## src/rtl/dac_pkg.sv

```systemverilog
// Shared definitions for the access-controller keypad front end:
// key codes, scanner state encoding and the keypad layout.
package dac_pkg;

   localparam logic [3:0] KEY_0    = 4'h0;
   localparam logic [3:0] KEY_1    = 4'h1;
   localparam logic [3:0] KEY_2    = 4'h2;
   localparam logic [3:0] KEY_3    = 4'h3;
   localparam logic [3:0] KEY_4    = 4'h4;
   localparam logic [3:0] KEY_5    = 4'h5;
   localparam logic [3:0] KEY_6    = 4'h6;
   localparam logic [3:0] KEY_7    = 4'h7;
   localparam logic [3:0] KEY_8    = 4'h8;
   localparam logic [3:0] KEY_9    = 4'h9;
   localparam logic [3:0] KEY_A    = 4'hA;
   localparam logic [3:0] KEY_B    = 4'hB;
   localparam logic [3:0] KEY_C    = 4'hC;
   localparam logic [3:0] KEY_D    = 4'hD;
   localparam logic [3:0] KEY_STAR = 4'hE;
   localparam logic [3:0] KEY_HASH = 4'hF;

   typedef enum logic [1:0] {
      ST_SCAN         = 2'd0,
      ST_DEBOUNCE     = 2'd1,
      ST_EMIT         = 2'd2,
      ST_WAIT_RELEASE = 2'd3
   } scan_state_t;

   // Physical keypad layout: row 0 = 1 2 3 A ... row 3 = * 0 # D
   function automatic logic [3:0] key_map(input logic [1:0] row, input logic [1:0] col);
      logic [3:0] code;
      case ({row, col})
         4'd0:    code = KEY_1;
         4'd1:    code = KEY_2;
         4'd2:    code = KEY_3;
         4'd3:    code = KEY_A;
         4'd4:    code = KEY_4;
         4'd5:    code = KEY_5;
         4'd6:    code = KEY_6;
         4'd7:    code = KEY_B;
         4'd8:    code = KEY_7;
         4'd9:    code = KEY_8;
         4'd10:   code = KEY_9;
         4'd11:   code = KEY_C;
         4'd12:   code = KEY_STAR;
         4'd13:   code = KEY_0;
         4'd14:   code = KEY_HASH;
         4'd15:   code = KEY_D;
         default: code = KEY_0;
      endcase
      return code;
   endfunction

   // One-cold row drive pattern for a row index
   function automatic logic [3:0] row_drive(input logic [1:0] row);
      return ~(4'b0001 << row);
   endfunction

   // True when exactly one column is active
   function automatic logic single_low(input logic [3:0] low);
      return (low != 4'b0000) && ((low & (low - 4'b0001)) == 4'b0000);
   endfunction

   // Column index of a single active column
   function automatic logic [1:0] col_index(input logic [3:0] low);
      logic [1:0] idx;
      case (low)
         4'b0001: idx = 2'd0;
         4'b0010: idx = 2'd1;
         4'b0100: idx = 2'd2;
         4'b1000: idx = 2'd3;
         default: idx = 2'd0;
      endcase
      return idx;
   endfunction

endpackage

```

## src/rtl/dac_sync2.sv

```systemverilog
// Two-flop synchroniser for the asynchronous, active-low column returns.
module dac_sync2 (
   input  logic       clk,
   input  logic       reset,
   input  logic [3:0] d,
   output logic [3:0] q
);

   logic [3:0] meta;

   // two-stage capture; idle (all released) after reset
   always_ff @(posedge clk) begin
      if (reset) begin
         meta <= 4'b1111;
         q    <= 4'b1111;
      end else begin
         meta <= d;
         q    <= meta;
      end
   end

endmodule

```

## src/rtl/dac_keypad_encoder.sv

```systemverilog
// 4x4 matrix keypad scanner with debounce, ghost rejection and key encoding.
// Emits one key_valid pulse plus at most one named strobe per accepted press.
module dac_keypad_encoder
   import dac_pkg::*;
#(
   parameter int SCAN_DIV = 16,
   parameter int DEBOUNCE = 4
) (
   input  logic       clk,
   input  logic       RESET,
   output logic [3:0] row_n,
   input  logic [3:0] col_n,
   output logic       key_valid,
   output logic [3:0] key_code,
   output logic       ONE,
   output logic       THREE,
   output logic       FIVE,
   output logic       SEVEN,
   output logic       A,
   output logic       use_code,
   output logic       DOOR_RESET
);

   localparam int CW = (SCAN_DIV > 1) ? $clog2(SCAN_DIV) : 1;
   localparam int DW = $clog2(DEBOUNCE + 1);
   localparam logic [CW-1:0] SLOT_LAST = CW'(SCAN_DIV - 1);
   localparam logic [CW-1:0] SLOT_INC  = CW'(1);
   localparam logic [DW-1:0] DB_TARGET = DW'(DEBOUNCE);
   localparam logic [DW-1:0] DB_INC    = DW'(1);

   scan_state_t   state;
   logic [CW-1:0] slot;
   logic [DW-1:0] stable;
   logic [1:0]    row;
   logic [1:0]    key_row;
   logic [1:0]    key_col;

   logic [3:0]    col_s;
   logic [3:0]    col_low;
   logic          sample;
   logic          one_low;
   logic [1:0]    low_idx;
   logic [1:0]    next_row;
   logic [DW-1:0] stable_next;
   logic [3:0]    emit_code;

   dac_sync2 u_sync (
      .clk   (clk),
      .reset (RESET),
      .d     (col_n),
      .q     (col_s)
   );

   assign col_low     = ~col_s;
   assign sample      = (slot == SLOT_LAST);
   assign one_low     = single_low(col_low);
   assign low_idx     = col_index(col_low);
   assign next_row    = row + 2'd1;
   assign stable_next = stable + DB_INC;
   assign emit_code   = key_map(key_row, key_col);

   // scan sequencer: slot timing, row drive, key capture and one-cycle strobes
   always_ff @(posedge clk) begin
      if (RESET) begin
         state      <= ST_SCAN;
         slot       <= {CW{1'b0}};
         stable     <= {DW{1'b0}};
         row        <= 2'd0;
         row_n      <= 4'b1110;
         key_row    <= 2'd0;
         key_col    <= 2'd0;
         key_valid  <= 1'b0;
         key_code   <= 4'h0;
         ONE        <= 1'b0;
         THREE      <= 1'b0;
         FIVE       <= 1'b0;
         SEVEN      <= 1'b0;
         A          <= 1'b0;
         use_code   <= 1'b0;
         DOOR_RESET <= 1'b0;
      end else begin
         slot       <= sample ? {CW{1'b0}} : slot + SLOT_INC;
         key_valid  <= 1'b0;
         key_code   <= 4'h0;
         ONE        <= 1'b0;
         THREE      <= 1'b0;
         FIVE       <= 1'b0;
         SEVEN      <= 1'b0;
         A          <= 1'b0;
         use_code   <= 1'b0;
         DOOR_RESET <= 1'b0;
         case (state)
            ST_SCAN: begin
               if (sample) begin
                  if (col_low == 4'b0000) begin
                     row   <= next_row;
                     row_n <= row_drive(next_row);
                  end else if (one_low) begin
                     key_row <= row;
                     key_col <= low_idx;
                     stable  <= {DW{1'b0}};
                     state   <= ST_DEBOUNCE;
                  end else begin
                     // several columns low: possible ghosting, wait it out silently
                     stable <= {DW{1'b0}};
                     state  <= ST_WAIT_RELEASE;
                  end
               end
            end
            ST_DEBOUNCE: begin
               if (sample) begin
                  if (one_low && (low_idx == key_col)) begin
                     if (stable_next == DB_TARGET) begin
                        stable     <= {DW{1'b0}};
                        state      <= ST_EMIT;
                        key_valid  <= 1'b1;
                        key_code   <= emit_code;
                        ONE        <= (emit_code == KEY_1);
                        THREE      <= (emit_code == KEY_3);
                        FIVE       <= (emit_code == KEY_5);
                        SEVEN      <= (emit_code == KEY_7);
                        A          <= (emit_code == KEY_A);
                        use_code   <= (emit_code == KEY_STAR);
                        DOOR_RESET <= (emit_code == KEY_HASH);
                     end else begin
                        stable <= stable_next;
                     end
                  end else begin
                     stable <= {DW{1'b0}};
                     state  <= ST_SCAN;
                     row    <= next_row;
                     row_n  <= row_drive(next_row);
                  end
               end
            end
            ST_EMIT: begin
               // strobes were raised on entry and drop back by default this cycle
               stable <= {DW{1'b0}};
               state  <= ST_WAIT_RELEASE;
            end
            ST_WAIT_RELEASE: begin
               if (sample) begin
                  if (col_low == 4'b0000) begin
                     if (stable_next == DB_TARGET) begin
                        stable <= {DW{1'b0}};
                        state  <= ST_SCAN;
                        row    <= next_row;
                        row_n  <= row_drive(next_row);
                     end else begin
                        stable <= stable_next;
                     end
                  end else begin
                     stable <= {DW{1'b0}};
                  end
               end
            end
            default: begin
               stable <= {DW{1'b0}};
               state  <= ST_SCAN;
            end
         endcase
      end
   end

endmodule

```

## config.mk

```make
export PLATFORM = ihp-sg13g2
export DESIGN_NAME = dac_keypad_encoder
export DESIGN_NICKNAME = d
export VERILOG_FILES = /design/src/rtl/dac_pkg.sv /design/src/rtl/dac_sync2.sv /design/src/rtl/dac_keypad_encoder.sv
export SDC_FILE = /design/constraint.sdc
export NUM_CORES = 1
export LEC_CHECK = 0
export ABC_AREA = 0
export BUFFER_PORTS_ARGS = -buffer_cell sg13g2_buf_2
export CAP_MARGIN = 20
export CORE_UTILIZATION = 45
export CTS_BUF_LIST = sg13g2_buf_16
export CTS_CLUSTER_SIZE = 7
export DETAILED_ROUTE_END_ITERATION = 10
export GPL_ROUTABILITY_DRIVEN = 0
export GPL_TIMING_DRIVEN = 0
export PLACE_DENSITY = 0.66
export SLEW_MARGIN = 20
export SYNTH_ARGS = -nofsm -noshare
export SYNTH_HDL_FRONTEND = slang
export SYNTH_SLANG_ARGS = --single-unit
export TNS_END_PERCENT = 100
```

## constraint.sdc

```tcl
create_clock -name clk -period 1.47 [get_ports clk]
set_input_delay 0 -clock clk [delete_from_list [all_inputs] [get_ports clk]]
set_output_delay 0 -clock clk [all_outputs]
set_load 0.03 [all_outputs]
```

**Word level (Yosys, flattened, before mapping)**

Memory sizes are Yosys's and may differ from the RTL's. A register that Yosys moved wholly into a read port is not among the register bits.
Index checks and enable logic that the tools add are counted.

- Add/sub/neg operators: 4
- Equal/unequal tests: 25
- Shift operators: 1
- Multiplexer cells: 38
- Bitwise gates (word level): 8
- Reduce and logical (&&, ||, !) cells: 14

Operators by type and width:

| kind | count |
|---|---|
| $mux W4 | 9 |
| $mux W2 | 16 |
| $mux W3 | 7 |
| $eq A4 B4 Y1 const B | 5 |
| $ne A2 B2 Y1 const B | 8 |
| $eq A4 B3 Y1 const B | 3 |
| $pmux W2 S3 | 2 |
| $pmux W3 S4 | 1 |
| $pmux W4 S3 | 1 |
| $eq A4 B2 Y1 const B | 2 |
| $logic_not A4 Y1 | 2 |
| $not A4 Y4 | 2 |
| $pmux W2 S4 | 1 |
| $reduce_and A4 Y1 | 2 |
| $reduce_and A8 Y1 | 1 |
| $reduce_and A7 Y1 | 1 |
| $not A1 Y1 | 5 |
| $reduce_or A5 Y1 | 1 |
| $add A4 B1 Y4 const B | 1 |
| $and A4 B4 Y4 | 1 |
| $eq A2 B2 Y1 const B | 2 |
| $eq A4 B1 Y1 const B | 1 |
| $reduce_bool A4 Y1 | 1 |
| $reduce_or A4 Y1 | 1 |
| 13 further kinds | 14 |

- Flip-flop bits (word level): 39
- Bits in read-only memories: 64
- Input port bits: 6
- Output and inout port bits: 16
- Logic and storage cells: 109
- Memories: 1

Memory list:

| memory | words | bits a word | rd ports | clocked after memory_dff | wr ports | RTL line | RTL |
|---|---|---|---|---|---|---|---|
| (name not given) | 16 | 4 | 1 | 1 | 0 | dac_pkg.sv:32 | `case ({row, col})` |

**Logic depth before layout (Yosys ltp)**

Gate-level depths: netlist (run 1).

- Word-level depth: 9
- Depth in mapped cells: 9
- Depth with buffers taken out: 8

**By module**

Synthesis (run 1) repeated with hierarchy kept, for this count alone.

- Cell total of the unflattened synthesis: 226
- Area, all modules: 3969.8 um^2

By module, submodules not included:

| module | times used | cells an instance | area each (um^2) |
|---|---|---|---|
| dac_keypad_encoder | 1 | 209 | 3498.0 |
| dac_sync2 | 1 | 17 | 471.7 |

**Worst setup path before layout (run 1)**

OpenSTA, ideal clock, no wires.

- Path type: register to register
- From: register u_sync.q[0]
- To: register row_n[2]
- Library setup time: 0.117 ns
- Arrival: 1.213 ns
- Required time: 1.353 ns
- Setup slack: 0.140 ns
- Cell stages (with the launch flop): 9
- Buffers on the path: 2
- Cells stage by stage: dfrbpq_1 buf_8 nand4_1 or2_1 a21o_1 a221oi_1 buf_4 nand4_1 and2_1

- Cells in the longest elaborated chain, start to end: 8
- Elaborated cells between the ends (all ways): 17

Ends and longest elaborated chain:

| element | RTL line | RTL |
|---|---|---|
| from (decl) | dac_sync2.sv:6 | `output logic [3:0] q` |
| from (signal assigned) | dac_sync2.sv:18 | `q <= meta;` |
| $not A4 Y4 * | dac_keypad_encoder.sv:54 | `assign col_low = ~col_s;` |
| $sub A4 B1 Y4 | dac_pkg.sv:61 | `return (low != 4'b0000) && ((low & (low - 4'b0001)) == 4'b0000);` |
| $and A4 B4 Y4 | dac_pkg.sv:61 |  |
| $logic_not A4 Y1 | dac_pkg.sv:61 |  |
| $logic_and A1 B1 Y1 | dac_pkg.sv:61 |  |
| $logic_and A1 B1 Y1 | dac_keypad_encoder.sv:112 | `if (one_low && (low_idx == key_col)) begin` |
| $ne A2 B2 Y1 (no line) | n/a |  |
| $reduce_and A8 Y1 (no line) * | n/a |  |
| to (signal assigned) | dac_keypad_encoder.sv:97 | `row_n <= row_drive(next_row);` |
| to (signal assigned) | dac_keypad_encoder.sv:132 | `row_n <= row_drive(next_row);` |
| to (signal assigned) | dac_keypad_encoder.sv:148 | `row_n <= row_drive(next_row);` |
| to (decl) | dac_keypad_encoder.sv:11 | `output logic [3:0] row_n,` |

Every way passes the cells marked *; elsewhere a longest branch is shown, timed or not.
A chain may end at the register's enable or synchronous reset.

**Worst setup path in the final report (run 1)**

- From: register u_sync.q[0]
- To: register row_n[0]

The elaborated chain is that of the path after synthesis.

==> results.py, run 1 <==
metrics = {
    "timing": {
        "finalSetupViolCount": 1,
        "tightest_slew_ps": 217,
        "min_period_over_period_pct": 100,
        "finalMaxSlewViolations": 0,
        "fmax_ghz": 0.679,
        "rsz0062_at_grt": "true",
        "period_minus_slack_ps": 1470,
        "setup_ws_ps": -2.95,
        "timing.hold.ws_ps": 16.0,
        "hold_violations": 0,
        "drv_fanout": 0,
        "slew_headroom_pct": 91.3,
        "fin_worst_skew_ps": 2.73,
    },
    "synth": {
        "synthDistinctLibCells": 33,
        "yosysSeqAreaShare_pct": 54.9,
        "syn_area_per_cell_um2": 17.1,
        "ys_ff_latch": 43,
        "ys_top_cells_by_area": "dfrbpq_1 (55%), o21ai_1 (3.8%), nor3_1 (3.3%)",
        "yosys_warnings": 1,
        "synth_area_leader_cell": "dfrbpq_1",
        "syn_area_mm2": 0.00384,
        "synth_top_area_share_pct": 54.9,
        "postSynthCellCount": 224,
    },
    "pwr": {
        "leakage_nw": 227,
        "p_per_area_mw_per_mm2": 556,
        "irDropWorstVdd_mv": 10.7,
    },
    "global_routing": {
        "grt_pass1_wl_mm": 10.2,
        "antenna_found_initial": 0,
        "grt_use_metal2_pct": 15.2,
        "grt_pass1_vias": 1728,
        "grt_use_total_pct": 5.70,
        "overflow": 0,
        "grt.busiest_layer": "Metal2",
        "grtUsagemetal3_pct": 8.30,
        "grt_start_max_net_pins": 9,
        "grtUsagemetal4_pct": 0.148,
    },
    "placed_design": {
        "port_buffers": 20,
        "dpl_cell_area_mm2": 0.00440,
        "hpwl_mm": 4.30,
    },
    "detailed_routing": {
        "routed_wl_mm": 6.55,
        "drc": 0,
        "drt_iter0_markers": 107,
        "vias_per_cell": 5.22,
        "wl_per_cell_um": 19.0,
        "dr.pass1.iters": 4,
        "ant_nets": 0,
        "vias": 1801,
    },
    "die": {
        "die_x_um": 127,
        "die_y_um": 127,
        "rows": 24,
        "io_pins": 22,
        "start_util_pct": 46.1,
        "nWellTaps": 0,
        "dieArea_mm2": 0.0162,
        "core_mm2": 0.00832,
    },
    "cts": {
        "h-tree-depth": 3,
        "ctsLongestPathBuffers": 2,
        "clkSinkCount": 43,
        "cts_made_buffers": 9,
        "clkLatencyLatePin_ps": 160,
        "cts_tree": "built",
        "clk_pin_slew_ps": 20,
        "cts_root_buf": "buf_16",
    },
    "setup_path": {
        "cpMostUsedCell": "buf_8",
        "rrSetupSlack_ps": -3,
        "crit_chain": "buf_8, buf_16, nand4_1, or2_1, a21o_1, a221oi_1, buf_4, buf_8, and3_1, nor3_2",
        "timing.rr.end": "row_n[0]",
        "critPathTopFamily": "simple AND/OR/NAND/NOR gates",
        "crit_slowest_cell": "dfrbpq_2",
        "cp.depth": 10,
        "cp-startpoint": "u_sync.q[0]",
        "required_ps": 1500,
        "critPathCaptureType": "flop",
        "critPathMaxStageDelay_ps": 190,
        "worst-path-buf-inv": 4,
        "crit_path_end": "row_n[0]",
        "worstPathArrival_ps": 1500,
        "path_class": "flop to flop",
        "cp-start-kind": "flop",
        "critPathMaxFanout": 7,
        "r2r-start": "u_sync.q[0]",
        "ff2ff_path_depth": 10,
    },
    "finish": {
        "final_area_mm2": 0.00531,
        "nNetsFinal": 348,
        "drive_gt1_share_pct": 18.0,
        "antenna_cells": 0,
        "syn_to_final_growth_pct": 38.5,
    },
    "min_path": {
        "worstHoldPathType": "input port to flop",
    },
    "job": {
        "cap_viol_max_count": 0,
    },
    "status": {
        "outcome": "finished with violations",
        "violations": "negative setup slack",
    },
}
[routing by layer]
metal,up-vias,wire (um)
Metal3,56,2570
Metal5,-,0
Metal1,992,-
Metal4,0,256
Metal2,753,3720
[synthesized netlist by cell type]
master / instances
nand4_1: 7
xnor2_1: 3
buf_2: 3
buf_4: 1
xor2_1: 4
mux2_1: 4
tiehi: 1
nor3_1: 14
or2_1: 12
o21ai_1: 16
inv_2: 1
nor4_1: 4
dfrbpq_1: 43
and3_1: 1
nand3b_1: 2
a21oi_1: 11
a21oi_2: 1
a21o_1: 5
inv_1: 16
mux2_2: 1
nand3_1: 8
buf_8: 3
or2_2: 1
a221oi_1: 3
a22oi_1: 2
and4_1: 1
nand2b_1: 4
and2_1: 9
or3_1: 1
buf_1: 4
nor2_1: 17
nand2_1: 17
nor2b_1: 4
[cells by family after synthesis]
group | share of synthesized area [%]
AND/OR/NAND/NOR | 23.6
other | 0.189
buffers and inverters | 6.15
XOR/XNOR | 2.65
multiplexers | 2.41
AO/OA/AOI/OAI | 10.1
flip-flops | 54.9
[sequential cells by signal (all words and copies together), names as in the netlist]
register,cells
ONE,1
use_code,1
slot,4
stable,3
DOOR_RESET,1
key_code,4
state,2
A,1
SEVEN,1
u_sync.meta,4
THREE,1
emit_code,4
key_valid,1
key_col,2
FIVE,1
u_sync.q,4
key_row,2
row,2
row_n,4
[stage by stage]
step	utilization, %	setup TNS (ps)	total power [mW]	worst slack [ps]	cells
after floorplan	-	0	1.65	140	266
after global placement	52.0	-219	1.66	-108	286
after detailed placement	52.9	-2490	1.67	-364	297
after CTS	61.2	0	2.96	0.207	330
after global routing	63.9	-653	3.04	-136	345
final	63.9	-2.95	2.96	-2.95	345
[power breakdown]
group          internal (mW)  switching [mW]
registers               1.57         0.00813
logic                 0.0528          0.0570
clock network          0.899           0.371
[worst reg2reg max path, stage delays in order, from the launching register on]
cell and delay [ps]:
dfrbpq_2 190, buf_8 80, buf_16 60, nand4_1 150
or2_1 160, a21o_1 130, a221oi_1 170, buf_4 160
buf_8 80, and3_1 130, nor3_2 40
[area by class of cell]
class	instances	area, um2
Buffer	11	163
Clock buffer	9	408
Clock inverter	5	27.2
Fill cell	416	3000
Inverter	17	102
Multi-Input combinational cell	152	1530
Sequential cell	43	2110
Tie cell	43	312
Timing Repair Buffer	65	657
[timing repair]
| action | 4_1_cts | 5_1_grt |
|---|---|---|
| gates resized for setup | 17 | 20 |
| hold buffers | 3 | 0 |
| endpoints found under the setup margin | 17 | 19 |
| hold endpoints to repair | 3 | 0 |
| cloned | 0 | 0 |
| setup buffers | 16 | 19 |
| pin swaps | 11 | 19 |
[placed cells by master (no fill, tap or decap), drive strengths merged, types with 4 or more instances in the layout]
cell type,instances
a21o,5
nand2,17
dfrbpq,43
nor2b,4
buf,82
nand3,8
inv,22
and2,9
nor4,4
nor2,17
xor2,4
nand2b,4
a21oi,12
o21ai,16
nor3,14
nand4,7
tiehi,43
or2,13
mux2,5
[worst min path at each step]
stage,cells past startpoint,slack [ps],startpoint,to
2_1_floorplan,1,110,col_n[0],u_sync.meta[0]
3_3_place_gp,2,160,col_n[2],u_sync.meta[2]
3_5_place_dp,2,170,col_n[0],u_sync.meta[0]
4_1_cts,2,5,col_n[1],u_sync.meta[1]
5_1_grt,2,8,col_n[1],u_sync.meta[1]
6_report,2,20,col_n[1],u_sync.meta[1]
(Power assumes the default switching activity.)
==> inputs of run 2 (changes only) <==
- SETUP_SLACK_MARGIN: default -> 0.4
==> run 2 against run 1 <==
  * The flow now finishes without violations
  * Critical endpoint is now stable[2]
  * Maximum frequency up 1.1%
  * Clock power hardly changed
  * Highest routed layer is now Metal5
  * Register-to-register slack gained 20 ps
  * First-iteration DRC count is 36% higher
  * Clock-buffer cell count unchanged
==> results.py, run 2 (synthesis gave the netlist of run 1 again) <==
metrics = {
    "finish": {
        "nNetsFinal": 359,
        "antenna_cells": 0,
        "fillers": 380,
        "layout_common_cells": "tiehi (43), dfrbpq_1 (40), buf_1 (39), buf_2 (27), inv_1 (17)",
        "drive_gt1_share_pct": 23.9,
        "seq_area_mm2": 0.00211,
        "final_area_mm2": 0.00561,
        "fin_util_pct": 67.4,
        "multi_input_area_mm2": 0.00160,
        "syn_to_final_growth_pct": 46.1,
        "mostFrequentLayoutCell": "tiehi",
    },
    "die": {
        "io_pins": 22,
        "start_util_pct": 46.1,
        "die_y_um": 127,
        "rows": 24,
        "nWellTaps": 0,
        "die_x_um": 127,
        "core_mm2": 0.00832,
        "dieArea_mm2": 0.0162,
    },
    "timing": {
        "period_minus_slack_ps": 1460,
        "finalMaxSlewViolations": 0,
        "tightest_slew_ps": 220,
        "timing.hold.ws_ps": 92.6,
        "slew_headroom_pct": 91.2,
        "min_period_over_period_pct": 99.1,
        "fmax_ghz": 0.687,
        "hold_violations": 0,
        "drv_fanout": 0,
        "finalSetupViolCount": 0,
        "rsz0062_at_grt": "true",
        "fin_worst_skew_ps": 2.74,
    },
    "detailed_routing": {
        "ant_nets": 0,
        "drc": 0,
        "wl_per_cell_um": 19.3,
        "routed_wl_mm": 6.85,
        "vias_per_cell": 5.31,
        "dr.pass1.iters": 4,
        "drt_iter0_markers": 146,
        "vias": 1892,
    },
    "cts": {
        "cts_tree": "built",
        "clk_pin_slew_ps": 20,
        "clkSinkCount": 43,
        "cts_made_buffers": 9,
        "ctsLongestPathBuffers": 2,
        "h-tree-depth": 3,
        "clkLatencyLatePin_ps": 160,
        "cts_root_buf": "buf_16",
    },
    "placed_design": {
        "dpl_cell_area_mm2": 0.00441,
        "port_buffers": 20,
        "hpwl_mm": 4.34,
    },
    "setup_path": {
        "worst-path-buf-inv": 6,
        "crit_slowest_cell": "dfrbpq_1",
        "crit_chain": "buf_8, buf_16, nand2b_1, o21ai_1, a22oi_1, buf_1, buf_1, buf_1, buf_1, o21ai_1, and2_1, a21oi_1, nor3_1",
        "critPathMaxStageDelay_ps": 180,
        "cp-start-kind": "flop",
        "required_ps": 1500,
        "path_class": "flop to flop",
        "worstPathArrival_ps": 1480,
        "critPathCaptureType": "flop",
        "critPathMaxFanout": 8,
        "cpMostUsedCell": "buf_1",
        "critPathTopFamily": "buffers and inverters",
    },
    "pwr": {
        "p_per_area_mw_per_mm2": 529,
        "leakage_nw": 217,
        "irDropWorstVdd_mv": 8.99,
    },
    "global_routing": {
        "grt_use_total_pct": 6.23,
        "grt_pass1_wl_mm": 11.2,
        "grt_pass1_vias": 1847,
        "antenna_found_initial": 0,
        "grt_start_max_net_pins": 9,
        "overflow": 0,
    },
    "min_path": {
        "worstHoldPathType": "input port to flop",
    },
    "job": {
        "cap_viol_max_count": 0,
    },
    "status": {
        "outcome": "finished, final reports clean",
    },
}
run 2: cell types whose count changed in the layout (fill, tap and decap cells not counted), moves of 4 or more:
cell,change
buf_2,+4
nor2_1,-4
nor2_2,+4
nor3_1,-4
nor3_2,+4
run 2: per-layer routing:
layer | routed length [um] | up-vias | part of all wire [%] | global-route usage (%)
Metal1 | - | 1019 | - | -
Metal2 | 3720 | 804 | 54 | 17.2
Metal3 | 2740 | 67 | 40 | 8.62
Metal4 | 392 | 2 | 5.7 | 0.148
Metal5 | 10 | - | 0.15 | 0
run 2: power breakdown:
group          total, mW  internal, mW  switching (mW)
clock               1.27         0.898           0.367
sequential          1.58          1.57         0.00808
combinational      0.119        0.0603          0.0589
total               2.96          2.53           0.434
run 2: worst paths after layout:
| check | from | slack, ps | endpoint | depth (start not counted) |
|---|---|---|---|---|
| setup / recovery | u_sync.q[3] | 10 | stable[2] | 13 |
| hold / removal | RESET | 90 | state[0] | 3 |
| setup reg to reg | u_sync.q[3] | 10 | stable[2] | 13 |
| hold reg to reg | stable[2] | 270 | stable[2] | 2 |
run 2: metrics by stage:
step,power [mW],TNS (ps),setup WS [ps],instances
detailed placement,1.67,-2320,-348,297
finish,2.96,0,13.6,356
CTS,2.98,0,35.6,349
floorplan,1.65,0,149,266
global route,3.05,-861,-104,356
global placement,1.66,-202,-97.9,286
run 2: layout make-up:
cell class              count  share of cell area (%)
clock buffers               9                    7.28
repair buffers             76                    15.5
multi-input cells         152                    28.5
inverters                  17                    2.07
flip-flops and latches     43                    37.7
clock inverters             5                   0.485
tie cells                  43                    5.57
plain buffers              11                    2.91
run 2: worst min-delay path: cells and delay by family:
kind            cells  cell delay, ps
buf+inv             1             100
simple gates        1              70
compound gates      1              50
run 2: what timing repair did:
action	CTS	global route
hold buffers	3	1
endpoints found under the hold margin	3	1
gates cloned	0	0
setup endpoints to repair	31	31
pin swaps	25	18
gates resized for setup	47	15
setup buffers	35	6
==> inputs of run 3 (changes only) <==
- clock period: 1.47 -> 1.49 ns (I/O delays scaled with it)
==> run 3 against run 2 <==
  * Power is 1.4% lower
  * Global-route usage about the same
  * Non-clock buffer count down 3
  * Register-to-register slack better by 20 ps
  * Critical path type unchanged
  * Largest cell class unchanged
  * Largest power group unchanged
==> results.py, run 3 (synthesis gave the netlist of run 1 again) <==
metrics = {
    "status": {
        "outcome": "finished, final reports clean",
    },
    "timing": {
        "fin_worst_skew_ps": 3.46,
        "rsz0062_at_grt": "true",
        "slew_headroom_pct": 91.5,
        "fmax_ghz": 0.688,
        "setup_ws_ps": 37.2,
        "hold_violations": 0,
        "tightest_slew_ps": 214,
        "min_period_over_period_pct": 97.5,
        "drv_fanout": 0,
        "finalSetupViolCount": 0,
        "finalMaxSlewViolations": 0,
        "period_minus_slack_ps": 1450,
    },
    "cts": {
        "ctsLongestPathBuffers": 2,
        "clkLatencyLatePin_ps": 160,
        "cts_made_buffers": 9,
        "clkSinkCount": 43,
        "clk_pin_slew_ps": 20,
        "h-tree-depth": 3,
        "cts_root_buf": "buf_16",
        "cts_tree": "built",
    },
    "global_routing": {
        "grt_pass1_wl_mm": 11.1,
        "grt_start_max_net_pins": 9,
        "antenna_found_initial": 0,
        "grt_use_total_pct": 6.21,
        "grt_pass1_vias": 1827,
        "overflow": 0,
    },
    "die": {
        "die_y_um": 127,
        "dieArea_mm2": 0.0162,
        "io_pins": 22,
        "start_util_pct": 46.1,
        "nWellTaps": 0,
        "die_x_um": 127,
        "rows": 24,
        "core_mm2": 0.00832,
    },
    "setup_path": {
        "cp-start-kind": "flop",
        "cpMostUsedCell": "buf_1",
        "crit_chain": "buf_8, buf_8, nand3b_1, o21ai_1, a22oi_1, o21ai_1, buf_1, buf_1, buf_1, buf_1, buf_1, a221oi_1, nor3_1",
        "critPathMaxFanout": 8,
        "timing.rr.end": "state[1]",
        "crit_path_end": "state[1]",
        "crit_slowest_cell": "dfrbpq_2",
        "worstPathArrival_ps": 1480,
        "ff2ff_path_depth": 13,
        "required_ps": 1520,
        "path_class": "flop to flop",
        "critPathCaptureType": "flop",
        "rrSetupSlack_ps": 40,
        "critPathMaxStageDelay_ps": 200,
        "cp-startpoint": "u_sync.q[1]",
        "r2r-start": "u_sync.q[1]",
    },
    "finish": {
        "nNetsFinal": 356,
        "layout_common_cells": "tiehi (43), dfrbpq_1 (41), buf_1 (39), buf_2 (26)",
        "final_cells": 353,
        "antenna_cells": 0,
        "mostFrequentLayoutCell": "tiehi",
        "syn_to_final_growth_pct": 46.1,
        "drive_gt1_share_pct": 24.1,
        "seq_area_mm2": 0.00211,
        "multi_input_area_mm2": 0.00161,
        "fillers": 392,
    },
    "placed_design": {
        "hpwl_mm": 4.35,
        "port_buffers": 20,
        "place_ws_ps": -302,
        "placed_cells": 297,
    },
    "pwr": {
        "irDropWorstVdd_mv": 4.52,
        "leakage_nw": 215,
        "total_power_mw": 2.92,
        "p_per_area_mw_per_mm2": 521,
    },
    "detailed_routing": {
        "routed_wl_mm": 7.07,
        "vias_per_cell": 5.37,
        "wl_per_cell_um": 20.0,
        "dr.pass1.iters": 4,
        "ant_nets": 0,
        "vias": 1896,
        "drc": 0,
        "drt_iter0_markers": 125,
    },
    "min_path": {
        "worstHoldPathType": "input port to flop",
    },
    "job": {
        "cap_viol_max_count": 0,
    },
}
## run 3: metrics by stage
| stage | setup TNS (ps) | hold slack (ps) | util (%) | instance area [um2] |
|---|---|---|---|---|
| after floorplan | 0 | 105 | - | 4150 |
| after global placement | -144 | 163 | 52.1 | 4330 |
| after detailed placement | -1970 | 165 | 53.1 | 4410 |
| after CTS | 0 | 1.72 | 65.0 | 5410 |
| after global routing | -516 | 2.05 | 67.4 | 5600 |
| final | 0 | 8.77 | 67.4 | 5600 |
## run 3: worst min path at each step
stage / start / end / slack (ps) / cells after the start
6_report: col_n[0] / u_sync.meta[0] / 9 / 2
3_5_place_dp: col_n[2] / u_sync.meta[2] / 160 / 2
2_1_floorplan: col_n[0] / u_sync.meta[0] / 110 / 1
3_3_place_gp: col_n[2] / u_sync.meta[2] / 160 / 2
4_1_cts: col_n[0] / u_sync.meta[0] / 2 / 2
5_1_grt: col_n[0] / u_sync.meta[0] / 2 / 2
## run 3: final cells by class
| type | count | share of cell area, % |
|---|---|---|
| clock buffer | 9 | 7.28 |
| tie | 43 | 5.57 |
| sequential | 43 | 37.6 |
| clock inverter | 5 | 0.486 |
| inverter | 17 | 2.17 |
| buffer | 11 | 2.91 |
| timing repair buffer | 73 | 15.2 |
| multi-input combinational | 152 | 28.7 |
## run 3: routing by layer
metal / track usage [%] / routed length, um
Metal2: 17.2 / 3850
Metal3: 8.48 / 2760
Metal4: 0.296 / 432
Metal5: 0 / 28
## run 3: report_power, final
| group | switching [mW] | internal, mW |
|---|---|---|
| combinational | 0.0592 | 0.0610 |
| clock | 0.358 | 0.886 |
| sequential | 0.00804 | 1.55 |
| total | 0.425 | 2.50 |
## run 3: what timing repair did
action,CTS,global route
endpoints found under the setup margin,31,31
hold buffers,3,0
resized for setup,43,21
pin swaps,20,18
endpoints found under the hold margin,3,0
setup buffers,31,8
## run 3: worst max-delay path: cells and delay by family (launching register included)
kind	cells	cell delay [ps]
AOI/OAI and AO/OA	4	370
buffers and inverters	7	550
DFF	1	200
and+or+nand+nor	2	210
